--- src/rtl/bch_pkg.sv ---
// BCH field constants and GF(2^m) helpers
// shared by the parallel syndrome block.
package bch_pkg;

  localparam int MM = 10;

  typedef enum logic [1:0] {
    C63   = 2'b00,
    C255  = 2'b01,
    C1023 = 2'b10,
    CINV  = 2'b11
  } code_e;

  typedef enum logic [1:0] {
    IDLE,
    LOAD,
    ODD,
    EVEN
  } state_e;

  function automatic int code_m(input code_e c);
    case (c)
      C63:     return 6;
      C255:    return 8;
      default: return 10;
    endcase
  endfunction

  function automatic int code_n(input code_e c);
    return (1 << code_m(c)) - 1;
  endfunction

  function automatic logic [MM:0] code_poly(input code_e c);
    case (c)
      C63:     return 11'h043;
      C255:    return 11'h11D;
      default: return 11'h409;
    endcase
  endfunction

  function automatic logic [MM-1:0] gf_mulx(
    input logic [MM-1:0] a,
    input code_e         c
  );
    logic [MM:0] r;
    logic        top;
    case (c)
      C63:     top = a[5];
      C255:    top = a[7];
      default: top = a[MM-1];
    endcase
    r = {a, 1'b0};
    if (top) r = r ^ code_poly(c);
    return r[MM-1:0];
  endfunction

  function automatic logic [MM-1:0] gf_mul(
    input logic [MM-1:0] a,
    input logic [MM-1:0] b,
    input code_e         c
  );
    logic [MM-1:0] r;
    logic [MM-1:0] x;
    r = '0;
    x = a;
    for (int i = 0; i < MM; i++) begin
      if (b[i]) r = r ^ x;
      x = gf_mulx(x, c);
    end
    return r;
  endfunction

  function automatic logic [MM-1:0] gf_pow(
    input int    e,
    input code_e c
  );
    logic [MM-1:0] r;
    logic [MM-1:0] b;
    int            x;
    r = MM'(1);
    b = MM'(2);
    x = e % code_n(c);
    for (int i = 0; i < 11; i++) begin
      if (((x >> i) & 1) != 0) r = gf_mul(r, b, c);
      b = gf_mul(b, b, c);
    end
    return r;
  endfunction

  function automatic logic [MM-1:0] step_pow(
    input int    j,
    input int    p,
    input code_e c
  );
    return gf_pow(j * p, c);
  endfunction

  function automatic logic [MM-1:0] lane_pow(
    input int    j,
    input int    k,
    input int    p,
    input code_e c
  );
    return gf_pow(j * (p - 1 - k), c);
  endfunction

  function automatic int code_beats(
    input code_e c,
    input int    p
  );
    return (code_n(c) + p - 1) / p;
  endfunction

  function automatic int code_pad(
    input code_e c,
    input int    p
  );
    return code_beats(c, p) * p - code_n(c);
  endfunction

endpackage

--- src/rtl/bch_gf_square.sv ---
// Field-selectable GF(2^m) squarer used to
// derive even syndromes from odd ones.
module bch_gf_square
  import bch_pkg::*;
(
  input  code_e         code,
  input  logic [MM-1:0] a,
  output logic [MM-1:0] y
);

  // square in the field picked by code
  always_comb begin
    y = gf_mul(a, a, code);
  end

endmodule

--- src/rtl/syndrome_par.sv ---
// P-symbol-per-beat BCH syndrome calculator:
// odd syndromes by Horner, even by squaring.
module syndrome_par
  import bch_pkg::*;
#(
  parameter int P = 8,
  parameter int W = 8,
  parameter int T = 4,
  parameter int M = 10
) (
  input  logic             i_clk,
  input  logic             i_rst,
  input  logic [1:0]       i_code,
  input  logic             i_valid,
  input  logic             i_first,
  input  logic [P*W-1:0]   i_data,
  output logic             o_ready,
  output logic [2*T*M-1:0] o_synd,
  output logic             o_odd_valid,
  output logic             o_all_valid,
  output logic             o_zero,
  output logic             o_code_err
);

  localparam int CW = 11;

  localparam logic [CW-1:0] B63 =
    CW'(code_beats(C63, P));
  localparam logic [CW-1:0] B255 =
    CW'(code_beats(C255, P));
  localparam logic [CW-1:0] B1023 =
    CW'(code_beats(C1023, P));

  function automatic logic [CW-1:0] beats_of(
    input code_e c
  );
    case (c)
      C63:     return B63;
      C255:    return B255;
      default: return B1023;
    endcase
  endfunction

  state_e                 state;
  state_e                 state_n;
  code_e                  code_q;
  code_e                  code_in;
  code_e                  ucode;
  logic [CW-1:0]          cnt;
  logic [T-1:0][MM-1:0]   odd_q;
  logic [T-1:0][MM-1:0]   even_q;
  logic [T-1:0][MM-1:0]   nxt;
  logic [T-1:0][MM-1:0]   ev;
  logic                   zero_q;
  logic                   err_q;
  logic                   acc;
  logic                   start;
  logic                   bad;
  logic                   step;
  logic [P-1:0]           hb;
  logic [2:0][P-1:0]      hmask;
  logic                   unused;

  assign code_in = code_e'(i_code);
  assign acc     = i_valid && o_ready;
  assign start   = acc && i_first && (code_in != CINV);
  assign bad     = acc && i_first && (code_in == CINV);
  assign step    = acc && !i_first && (state == LOAD);
  assign ucode   = i_first ? code_in : code_q;
  assign unused  = ^i_data;

  // hard decision is the MSB of each lane
  always_comb begin
    hb = '0;
    for (int k = 0; k < P; k++) begin
      hb[k] = i_data[(P-k)*W-1];
    end
  end

  // leading pad lanes of a first beat are zeroed
  for (genvar c = 0; c < 3; c++) begin : g_mask
    localparam int PADC = code_pad(code_e'(c), P);
    for (genvar k = 0; k < P; k++) begin : g_lane
      if (k < PADC) begin : g_pad
        assign hmask[c][k] = hb[k] & ~i_first;
      end else begin : g_dat
        assign hmask[c][k] = hb[k];
      end
    end
  end

  for (genvar i = 0; i < T; i++) begin : g_odd
    localparam int J = 2 * i + 1;

    for (genvar c = 0; c < 3; c++) begin : g_c
      localparam code_e CC = code_e'(c);
      localparam logic [MM-1:0] STEP =
        step_pow(J, P, CC);

      logic [P-1:0][MM-1:0] term;
      logic [MM-1:0]        upd;

      for (genvar k = 0; k < P; k++) begin : g_t
        localparam logic [MM-1:0] LK =
          lane_pow(J, k, P, CC);
        assign term[k] = hmask[c][k] ? LK : '0;
      end

      // one Horner step for S_J in field CC
      always_comb begin
        upd = i_first ? '0 : gf_mul(odd_q[i], STEP, CC);
        for (int k = 0; k < P; k++) begin
          upd = upd ^ term[k];
        end
      end
    end

    assign nxt[i] =
      (ucode == C63)  ? g_c[0].upd :
      (ucode == C255) ? g_c[1].upd :
                        g_c[2].upd;
  end

  // S_2i = S_i^2, chained so S8 sees S4
  for (genvar i = 1; i <= T; i++) begin : g_sq
    logic [MM-1:0] a;
    logic [MM-1:0] y;
    if (i % 2 == 1) begin : g_src_odd
      assign a = odd_q[(i-1)/2];
    end else begin : g_src_even
      assign a = g_sq[i/2].y;
    end
    bch_gf_square u_sq (
      .code (code_q),
      .a    (a),
      .y    (y)
    );
    assign ev[i-1] = y;
  end

  // control state, beat count and code latch
  always_ff @(posedge i_clk or posedge i_rst) begin
    if (i_rst) begin
      state  <= IDLE;
      code_q <= C63;
      cnt    <= '0;
      err_q  <= 1'b0;
    end else begin
      state <= state_n;
      err_q <= bad;
      if (start) begin
        code_q <= code_in;
        cnt    <= CW'(1);
      end else if (step) begin
        cnt <= cnt + CW'(1);
      end
    end
  end

  // syndrome accumulators and zero flag
  always_ff @(posedge i_clk or posedge i_rst) begin
    if (i_rst) begin
      odd_q  <= '0;
      even_q <= '0;
      zero_q <= 1'b0;
    end else begin
      if (start || step) odd_q <= nxt;
      if (start) begin
        even_q <= '0;
      end else if (state == ODD) begin
        even_q <= ev;
        zero_q <= (odd_q == '0) && (ev == '0);
      end
    end
  end

  // next state
  always_comb begin
    state_n = state;
    case (state)
      IDLE: begin
        if (start) begin
          state_n = (beats_of(code_in) == CW'(1))
                    ? ODD : LOAD;
        end
      end
      LOAD: begin
        if (start) begin
          state_n = (beats_of(code_in) == CW'(1))
                    ? ODD : LOAD;
        end else if (bad) begin
          state_n = IDLE;
        end else if (step &&
                     (cnt + CW'(1) == beats_of(code_q))) begin
          state_n = ODD;
        end
      end
      ODD:     state_n = EVEN;
      default: state_n = IDLE;
    endcase
  end

  assign o_ready     = (state == IDLE) || (state == LOAD);
  assign o_odd_valid = (state == ODD);
  assign o_all_valid = (state == EVEN);
  assign o_zero      = (state == EVEN) && zero_q;
  assign o_code_err  = err_q;

  for (genvar i = 0; i < T; i++) begin : g_out
    assign o_synd[(2*i+1)*M-1 -: M] = M'(odd_q[i]);
    assign o_synd[(2*i+2)*M-1 -: M] = M'(even_q[i]);
  end

endmodule

--- config.mk ---
export PLATFORM = ihp-sg13g2
export DESIGN_NAME = syndrome_par
export DESIGN_NICKNAME = d
export VERILOG_FILES = /design/src/rtl/bch_pkg.sv /design/src/rtl/bch_gf_square.sv /design/src/rtl/syndrome_par.sv
export SDC_FILE = /design/constraint.sdc
export NUM_CORES = 1
export LEC_CHECK = 0
export ABC_AREA = 1
export BUFFER_PORTS_ARGS = -buffer_cell sg13g2_buf_2
export CAP_MARGIN = 20
export CORE_MARGIN = 18
export CORE_UTILIZATION = 25
export CTS_CLUSTER_SIZE = 7
export DETAILED_ROUTE_END_ITERATION = 12
export SLEW_MARGIN = 10
export SYNTH_ARGS = -nofsm -noshare
export SYNTH_HDL_FRONTEND = slang
export SYNTH_SLANG_ARGS = --single-unit
export TNS_END_PERCENT = 20
--- constraint.sdc ---
create_clock -name i_clk -period 4.1 [get_ports i_clk]
set_input_delay 0.82 -clock i_clk [delete_from_list [all_inputs] [get_ports i_clk]]
set_output_delay 0.82 -clock i_clk [all_outputs]
set_load 0.03 [all_outputs]
==> metrics, run 1 <==
Rows=92; dpl ws=-0.746 ns; share of the synthesized area in the top cell type=0.183; top cells by area, synth=xnor2_1 (18%), dfrbpq_1 (16%), nand2_1 (15%); critical path class=reg -> reg; Clk pin slew, worst setup/hold paths=0.03 ns; fin. max-slew vios=0; post-layout util=0.300; Vias=19900; n_taps=0; core area=122000 sq um; first-pass GRT wire length=131000 um; CP Data Required Time=4.20 ns; share of cells above drive strength 1=0.130; period utilization=1.18; post-synthesis cell area=30600 sq um; Total Routing Usage GR=0.0742; count of final hold-check violations=0; clock root buffer=buf_16; Worst Path Buf+Inv=11; largest net degree at the start of global routing=17; Final nets=3558; clock sink total=97; peak fanout along the critical path=6; Slew Limit Headroom=0.799; Worst Path Arrival=4.93 ns; RSZ-0062 raised after global routing=yes; max-fanout violation count=1; Worst-Margin Slew=0.503 ns; crit end category=register; Remaining DRCs=0; WL/cell=24.8 um; Top Ports=155; Num CTS Buffers=17; DR pass1 iterations=5; number of global-route vias before repair=19200; Largest delay share family, worst path=simple AND/OR/NAND/NOR gates; YS warnings=1; Die X=386 um; post-route setup slack=-0.728 ns; TritonCTS clock tree=built; final setup fails=10; initial antenna violation count=0; Tightest Hold Check Type=reg -> reg; type of origin of the critical path=register; post-synth cell types=32; Fin Clk Skew=0.00912 ns; die area=149000 sq um; fmax=207 MHz; DRT Wirelength=86700 um; Antenna Nets Post-Route=0; failing checks=fanout limit, setup timing; Area Growth Syn to Fin=19.1%; max cap viols=0; routability congestion estimate=0.519; Synth Net Count=2932; Worst-Skew Late Latency=0.24 ns; max incr delay on CP=0.18 ns; CP most frequent cell=nand2_2; PortBufs=98; Filler Cells Inserted=8482; synthesis-stage register bit count=97; CP max-delay cell=dfrbpq_1; post-DP HPWL=70400 um; antenna cells=0; Syn Area/Cell=10.7 sq um; sequential fraction of the synthesis area=0.155; Yosys top cell by area=xnor2_1; htree depth=4; hold_buf cts=0; cell with the most instances after synthesis=nand2_1; min Tclk post-route=4.83 ns; initial cell density of the core=0.252; Die H=386 um; Gate Count Post-Synth=2862; outcome=complete, but fails checks; Top FF cell, synth=dfrbpq_1; GRT Residual Overflow=0; DRT iter0 DRCs=1155; Max Buffers Root-to-Sink=2; synth cell count leaders=nand2_1 (634), xnor2_1 (386), nand3_1 (266); vias per cell=5.69
==> cell usage in the layout, fill, tap and decap left out, types with 2 or more instances in the layout <==
cell type,synthesis,layout
a21o_1,10,10
a21oi_1,165,161
a21oi_2,4,8
a221oi_1,2,2
a22oi_1,22,22
and2_1,3,3
and3_1,5,5
buf_1,115,612
buf_16,0,17
buf_2,39,154
buf_4,20,18
buf_8,16,13
dfrbpq_1,97,96
inv_1,240,251
inv_2,14,17
inv_4,2,3
nand2_1,634,550
nand2_2,95,179
nand2b_1,72,72
nand3_1,266,266
nand3b_1,10,10
nand4_1,11,11
nor2_1,244,225
nor2_2,16,35
nor2b_1,15,12
nor2b_2,2,5
nor3_1,29,25
nor3_2,0,4
nor4_1,8,8
o21ai_1,203,203
xnor2_1,386,386
xor2_1,115,115
==> worst reg2reg max path: cells and delay by family, from the launching register on <==
| kind | cells | stage delay (ns) |
|---|---|---|
| xor+xnor | 7 | 1.00 |
| simple gates | 31 | 2.49 |
| buf+inv | 11 | 0.97 |
| compound gates | 1 | 0.10 |
| flops | 1 | 0.18 |
==> state kept, by name, summed over array words and instances, names as in the netlist <==
register and cells:
cnt 11, o_code_err 1, g_sq.a 20, state 2, zero_q 1, o_synd 60, code_q 2
==> repair_timing <==
| item | 4_1_cts | 5_1_grt |
|---|---|---|
| gates cloned | 0 | 0 |
| gates resized for setup | 80 | 52 |
| pin swaps | 94 | 76 |
| setup endpoints to repair | 10 | 16 |
| setup buffers | 92 | 30 |
==> per-stage QoR <==
stage               TNS, ns  cells  hold WS, ns  cell area [sq um]
floorplan            -0.592   2862        0.268              30700
global placement      -5.65   3352        0.278              34200
detailed placement    -6.52   3352        0.281              34200
CTS                   -5.06   3475        0.291              36100
global route         -11.31   3501        0.300              36500
finish                -6.56   3501        0.288              36500
==> worst paths after layout <==
check / from / end / slack (ns) / depth (start not counted)
setup / recovery: code_q[1]$_DFFE_PP0P_ / o_synd[75]$_DFFE_PP0P_ / -0.73 / 50
hold reg to reg: o_synd[10]$_DFFE_PP0P_ / o_synd[10]$_DFFE_PP0P_ / 0.29 / 2
max in group asynchronous: i_rst / o_synd[76]$_DFFE_PP0P_ / 2.22 / 5
hold / removal: o_synd[10]$_DFFE_PP0P_ / o_synd[10]$_DFFE_PP0P_ / 0.29 / 2
min in group asynchronous: i_rst / o_code_err$_DFF_PP0_ / 0.91 / 2
setup reg to reg: code_q[1]$_DFFE_PP0P_ / o_synd[75]$_DFFE_PP0P_ / -0.73 / 50
==> per-layer routing <==
metal	track usage	routed length [um]
Metal3	0.128	40400
Metal2	0.171	42000
Metal4	0.00180	4230
Metal5	0	56
==> cell type report <==
class	count	area, sq um	share of cell area
clock buffer	17	771	0.0211
clock inverter	15	81.6	0.00224
inverter	257	1460	0.0400
multi-input combinational	2318	23000	0.631
sequential	97	4750	0.130
timing repair buffer	797	6410	0.176
==> cell families (layout without fill, tap and decap cells) <==
logic type,Yosys count,in the layout,synth area share
simple gates,1411,1411,0.376
xor+xnor,501,501,0.237
buf+inv,447,1086,0.108
compound gates,406,406,0.124
flops,97,97,0.155
Power of run 1 is not shown: default switching activity piles up to over one toggle a cycle in this logic, so the estimate is an artifact.
==> run 2: changes to the inputs <==
==> constraint.sdc (replaced) <==
create_clock -name i_clk -period 4.6 [get_ports i_clk]
set_input_delay 0.92 -clock i_clk [delete_from_list [all_inputs] [get_ports i_clk]]
set_output_delay 0.92 -clock i_clk [all_outputs]
set_load 0.03 [all_outputs]
==> run 2 against run 1 <==
Against the previous run:
- the flow still finishes with violations (fanout limit, setup timing)
- critical path type unchanged
- highest routed layer unchanged
- core utilization shrank 0.52 points
- global-route usage decreased by 0.12 points
- clock skew grew 0.0061 ns
- first-iteration DRC count unchanged
- design area is 1.7% lower
==> metrics, run 2 (synthesis results as in run 1) <==
outcome=complete, but fails checks; failing checks=fanout limit, setup timing; PortBufs=98 (unchanged); GRT Residual Overflow=0 (unchanged); max-fanout violation count=1 (unchanged); DRT iter0 DRCs=1155 (unchanged); r2r setup slk=-0.18 ns (+0.55 ns); WL/cell=24.9 um (+0.44%); DRT Wirelength=85600 um (-1.3%); TNS Setup=-1.11 ns (+5.45 ns); Final nets=3499 (-1.7%); Fin Clk Skew=0.0152 ns (+0.00610 ns); first-pass GRT wire length=129000 um (-1.3%); post-route setup slack=-0.182 ns (+0.547 ns); Num CTS Buffers=17 (unchanged); DR pass1 iterations=5 (unchanged); Tightest Hold Check Type=reg -> reg; vias per cell=5.75 (+1.0%); Worst-Skew Late Latency=0.23 ns (about the same); Area Growth Syn to Fin=17.1%; largest net degree at the start of global routing=17 (unchanged); initial antenna violation count=0 (unchanged); RSZ-0062 raised after global routing=yes; Remaining DRCs=0 (unchanged); clock root buffer=buf_16; type of origin of the critical path=register; Final Non-Filler Cells=3442 (-1.7%); Max Buffers Root-to-Sink=2 (unchanged); commonest cells after routing, fill and taps aside=buf_1 (570), nand2_1 (562), xnor2_1 (386); fmax=209 MHz (+0.97%); number of global-route vias before repair=19200 (-0.34%); final setup fails=8 (-2); count of final hold-check violations=0 (unchanged); Die X=386 um (unchanged); Worst Path Arrival=4.90 ns (-0.03 ns); Die H=386 um (unchanged); peak fanout along the critical path=6 (unchanged); routability congestion estimate=0.520 (about the same); Worst-Margin Slew=0.574 ns (+0.0714 ns); commonest non-fill, non-tap cell in the layout=buf_1; crit end category=register; critical path class=reg -> reg; core area=122000 sq um (unchanged); clock sink total=97 (unchanged); Clk pin slew, worst setup/hold paths=0.03 ns (about the same); dpl cells=3304 (-1.4%); n_taps=0 (unchanged); TritonCTS clock tree=built; Rows=92 (unchanged); CP max-delay cell=dfrbpq_2; die area=149000 sq um (unchanged); max incr delay on CP=0.23 ns (+0.05 ns); hold_buf cts=0 (unchanged); placed cell area=33700 sq um (-1.6%); Slew Limit Headroom=0.771 (-0.0285); share of cells above drive strength 1=0.125 (-0.00503); max reg flops=60 (unchanged); CP Data Required Time=4.71 ns (+0.51 ns); Top Ports=155 (unchanged); antenna cells=0 (unchanged); max cap viols=0 (unchanged); Vias=19800 (-0.69%); fin. max-slew vios=0 (unchanged); post-DP HPWL=69200 um (-1.7%); min Tclk post-route=4.78 ns (-0.0466 ns); Total Routing Usage GR=0.0730 (-0.00124); post-layout util=0.295 (-0.00517); Final Cell Area=35900 sq um (-1.7%); Antenna Nets Post-Route=0 (unchanged); period utilization=1.04 (-0.138); htree depth=4 (unchanged); initial cell density of the core=0.252 (unchanged)
==> run 2: cell types whose count changed in the layout (fill, tap and decap cells not counted), sizes merged <==
cell  delta
buf     -59
==> run 2: layout make-up <==
cell class | count | area [sq um]
sequential | 97 | 4760
multi-input combinational | 2318 | 23000
clock buffer | 17 | 771
timing repair buffer | 738 | 5810
clock inverter | 15 | 81.6
fill | 8543 | 85700
inverter | 257 | 1460
==> run 2: repair_timing <==
item,CTS,global route
setup buffers,69,42
pin swaps,94,91
gates resized for setup,87,47
endpoints found under the setup margin,10,10
==> run 2: critical path: cells and delay by family (launching register included) <==
kind	cells	cell delay [ns]
buffers and inverters	11	0.92
DFF	1	0.23
and+or+nand+nor	33	2.80
xor gates and xnor gates	4	0.49
AOI/OAI and AO/OA	2	0.22
==> run 2: path summary, 6_finish.rpt <==
path | from | cells past startpoint | to
worst max-delay path | code_q[1]$_DFFE_PP0P_ | 50 | o_synd[75]$_DFFE_PP0P_
min in group asynchronous | i_rst | 2 | cnt[0]$_DFFE_PP0P_
worst max register to register | code_q[1]$_DFFE_PP0P_ | 50 | o_synd[75]$_DFFE_PP0P_
worst min register to register | o_synd[52]$_DFFE_PP0P_ | 2 | o_synd[52]$_DFFE_PP0P_
worst min-delay path | o_synd[52]$_DFFE_PP0P_ | 2 | o_synd[52]$_DFFE_PP0P_
max in group asynchronous | i_rst | 6 | o_synd[14]$_DFFE_PP0P_
==> run 2: per-layer routing <==
metal   GRT usage  wire length [um]  vias to the layer above
Metal5          0                97                        -
Metal4    0.00216              4400                        7
Metal3      0.127             39600                      629
Metal2      0.166             41500                     8915
Metal1          -                 -                    10200
==> run 2: stage by stage <==
step | worst slack [ns] | hold slack, ns
6_report | -0.182 | 0.285
5_1_grt | -0.598 | 0.298
4_1_cts | -0.00192 | 0.289
3_5_place_dp | -0.316 | 0.281
3_3_place_gp | -0.234 | 0.280
2_1_floorplan | 0.255 | 0.268
Power of run 2 is left out for the same reason.
==> run 3: changes to the inputs <==
--- a/config.mk
+++ b/config.mk
@@ -8,7 +8,7 @@
 export ABC_AREA = 1
 export BUFFER_PORTS_ARGS = -buffer_cell sg13g2_buf_2
 export CAP_MARGIN = 20
-export CORE_MARGIN = 18
+export CORE_MARGIN = 24
 export CORE_UTILIZATION = 25
 export CTS_CLUSTER_SIZE = 7
 export DETAILED_ROUTE_END_ITERATION = 12
==> constraint.sdc (replaced) <==
create_clock -name i_clk -period 5.7 [get_ports i_clk]
set_input_delay 1.14 -clock i_clk [delete_from_list [all_inputs] [get_ports i_clk]]
set_output_delay 1.14 -clock i_clk [all_outputs]
set_load 0.03 [all_outputs]
==> run 3 against run 2 <==
Against the previous run:
- core utilization decreased by 2.8 points
- register-to-register slack improved by 0.69 ns
- maximum frequency decreased by 7.8%
- highest routed layer unchanged
- the run ends with fanout limit unresolved
- critical path type unchanged
==> metrics, run 3 (synthesis results as in run 1) <==
hold_buf cts=0 (unchanged); clock sink total=97 (unchanged); Metal3 wire len=39400 um (-0.38%); max cap viols=0 (unchanged); crit end category=register; Vias=18300 (-7.6%); min Tclk post-route=5.19 ns (+0.406 ns); die area=158000 sq um (+6.3%); critical path class=reg -> reg; Metal2 wire length=38400 um (-7.5%); fmax=193 MHz (-7.8%); Slew Limit Headroom=0.800 (+0.0286); GRT Residual Overflow=0 (unchanged); initial antenna violation count=0 (unchanged); period utilization=0.910 (-0.129); Worst-Skew Late Latency=0.23 ns (about the same); Top Ports=155 (unchanged); first-pass GRT wire length=123000 um (-4.3%); DRT iter0 DRCs=1152 (-0.26%); Area Growth Syn to Fin=4.86%; initial cell density of the core=0.254 (+0.00242); Clk pin slew, worst setup/hold paths=0.03 ns (about the same); number of global-route vias before repair=17700 (-7.5%); Antenna Nets Post-Route=0 (unchanged); max incr delay on CP=0.26 ns (+0.03 ns); Final nets=3073 (-12%); share of cells above drive strength 1=0.0882 (-0.0370); Total Routing Usage GR=0.0657 (-0.00731); Tightest Hold Check Type=reg -> reg; post-DP HPWL=67200 um (-3.0%); TritonCTS clock tree=built; Worst-Margin Slew=0.502 ns (-0.0717 ns); max reg flops=60 (unchanged); commonest non-fill, non-tap cell in the layout=nand2_1; htree depth=4 (unchanged); routability congestion estimate=0.505 (-2.8%); max-fanout violation count=1 (unchanged); WL/cell=27.1 um (+9.1%); final setup fails=0 (-8); commonest cells after routing, fill and taps aside=nand2_1 (630), xnor2_1 (386), nand3_1 (266); failing checks=fanout limit; Rows=91 (-1.1%); fin. max-slew vios=0 (unchanged); CP startpoint=code_q[0]$_DFFE_PP0P_; DR pass1 iterations=5 (unchanged); Max Buffers Root-to-Sink=2 (unchanged); Fin Clk Skew=0.00786 ns (-0.00736 ns); vias per cell=6.06 (+5.4%); Num CTS Buffers=17 (unchanged); antenna cells=0 (unchanged); clock root buffer=buf_16; reg2reg start=code_q[0]$_DFFE_PP0P_; count of final hold-check violations=0 (unchanged); largest net degree at the start of global routing=17 (unchanged); post-layout util=0.267 (-0.0282); core area=120000 sq um (-0.95%); Die H=398 um (+3.1%); n_taps=0 (unchanged); peak fanout along the critical path=8 (+2); Metal4 Wirelength=3760 um (-14%); PortBufs=98 (unchanged); CP Data Required Time=5.81 ns (+1.10 ns); Min-Delay Startpoint=o_synd[35]$_DFFE_PP0P_; CP most frequent cell=nand3_1; Remaining DRCs=0 (unchanged); outcome=complete, but fails checks; DRT Wirelength=81900 um (-4.4%); Die X=398 um (+3.1%); Final Cell Area=32100 sq um (-10%); type of origin of the critical path=register; Worst Path Arrival=5.30 ns (+0.40 ns); CP max-delay cell=dfrbpq_2; placed cell area=31100 sq um (-7.6%)
-- run 3: timing repair --
action,4_1_cts,5_1_grt
gates resized for setup,0,12
hold endpoints to repair,0,0
setup buffers,0,12
setup endpoints to repair,0,10
-- run 3: final timing paths --
path / to / slack, ns / depth (start not counted)
worst max-delay path: o_synd[74]$_DFFE_PP0P_ / 0.51 / 49
worst min-delay path: o_synd[35]$_DFFE_PP0P_ / 0.29 / 2
worst max register to register: o_synd[74]$_DFFE_PP0P_ / 0.51 / 49
worst min register to register: o_synd[35]$_DFFE_PP0P_ / 0.29 / 2
max in group asynchronous: o_synd[14]$_DFFE_PP0P_ / 3.59 / 5
min in group asynchronous: cnt[6]$_DFFE_PP0P_ / 1.29 / 2
-- run 3: final cells by class --
| cell class | instances | area, sq um |
|---|---|---|
| multi-input cells | 2318 | 22600 |
| fillers | 8633 | 88200 |
| inverters | 257 | 1450 |
| clock inverters | 15 | 81.6 |
| repair buffers | 312 | 2470 |
| flip-flops and latches | 97 | 4760 |
| clock buffers | 17 | 771 |
-- run 3: stage by stage --
step / hold slack, ns / std cells / worst slack (ns) / setup TNS [ns]
floorplan: 0.268 / 2862 / 1.35 / 0
global placement: 0.278 / 2972 / 0.456 / 0
finish: 0.286 / 3016 / 0.513 / 0
detailed placement: 0.280 / 2972 / 0.355 / 0
CTS: 0.289 / 3004 / 0.332 / 0
global route: 0.294 / 3016 / -0.0350 / -0.0350
-- run 3: routing by layer --
metal	track usage	up-vias	share of wire
Metal3	0.116	554	0.48
Metal5	0.000512	-	0.0030
Metal2	0.147	8326	0.47
Metal1	-	9370	-
Metal4	0.000761	22	0.046
-- run 3: critical path, delay by kind of cell (launching register included) --
| kind | cells | cell delay [ns] |
|---|---|---|
| AND/OR/NAND/NOR | 42 | 3.94 |
| buffers and inverters | 5 | 0.52 |
| XOR/XNOR | 2 | 0.35 |
| flip-flops | 1 | 0.26 |
Power of run 3 is left out for the same reason.
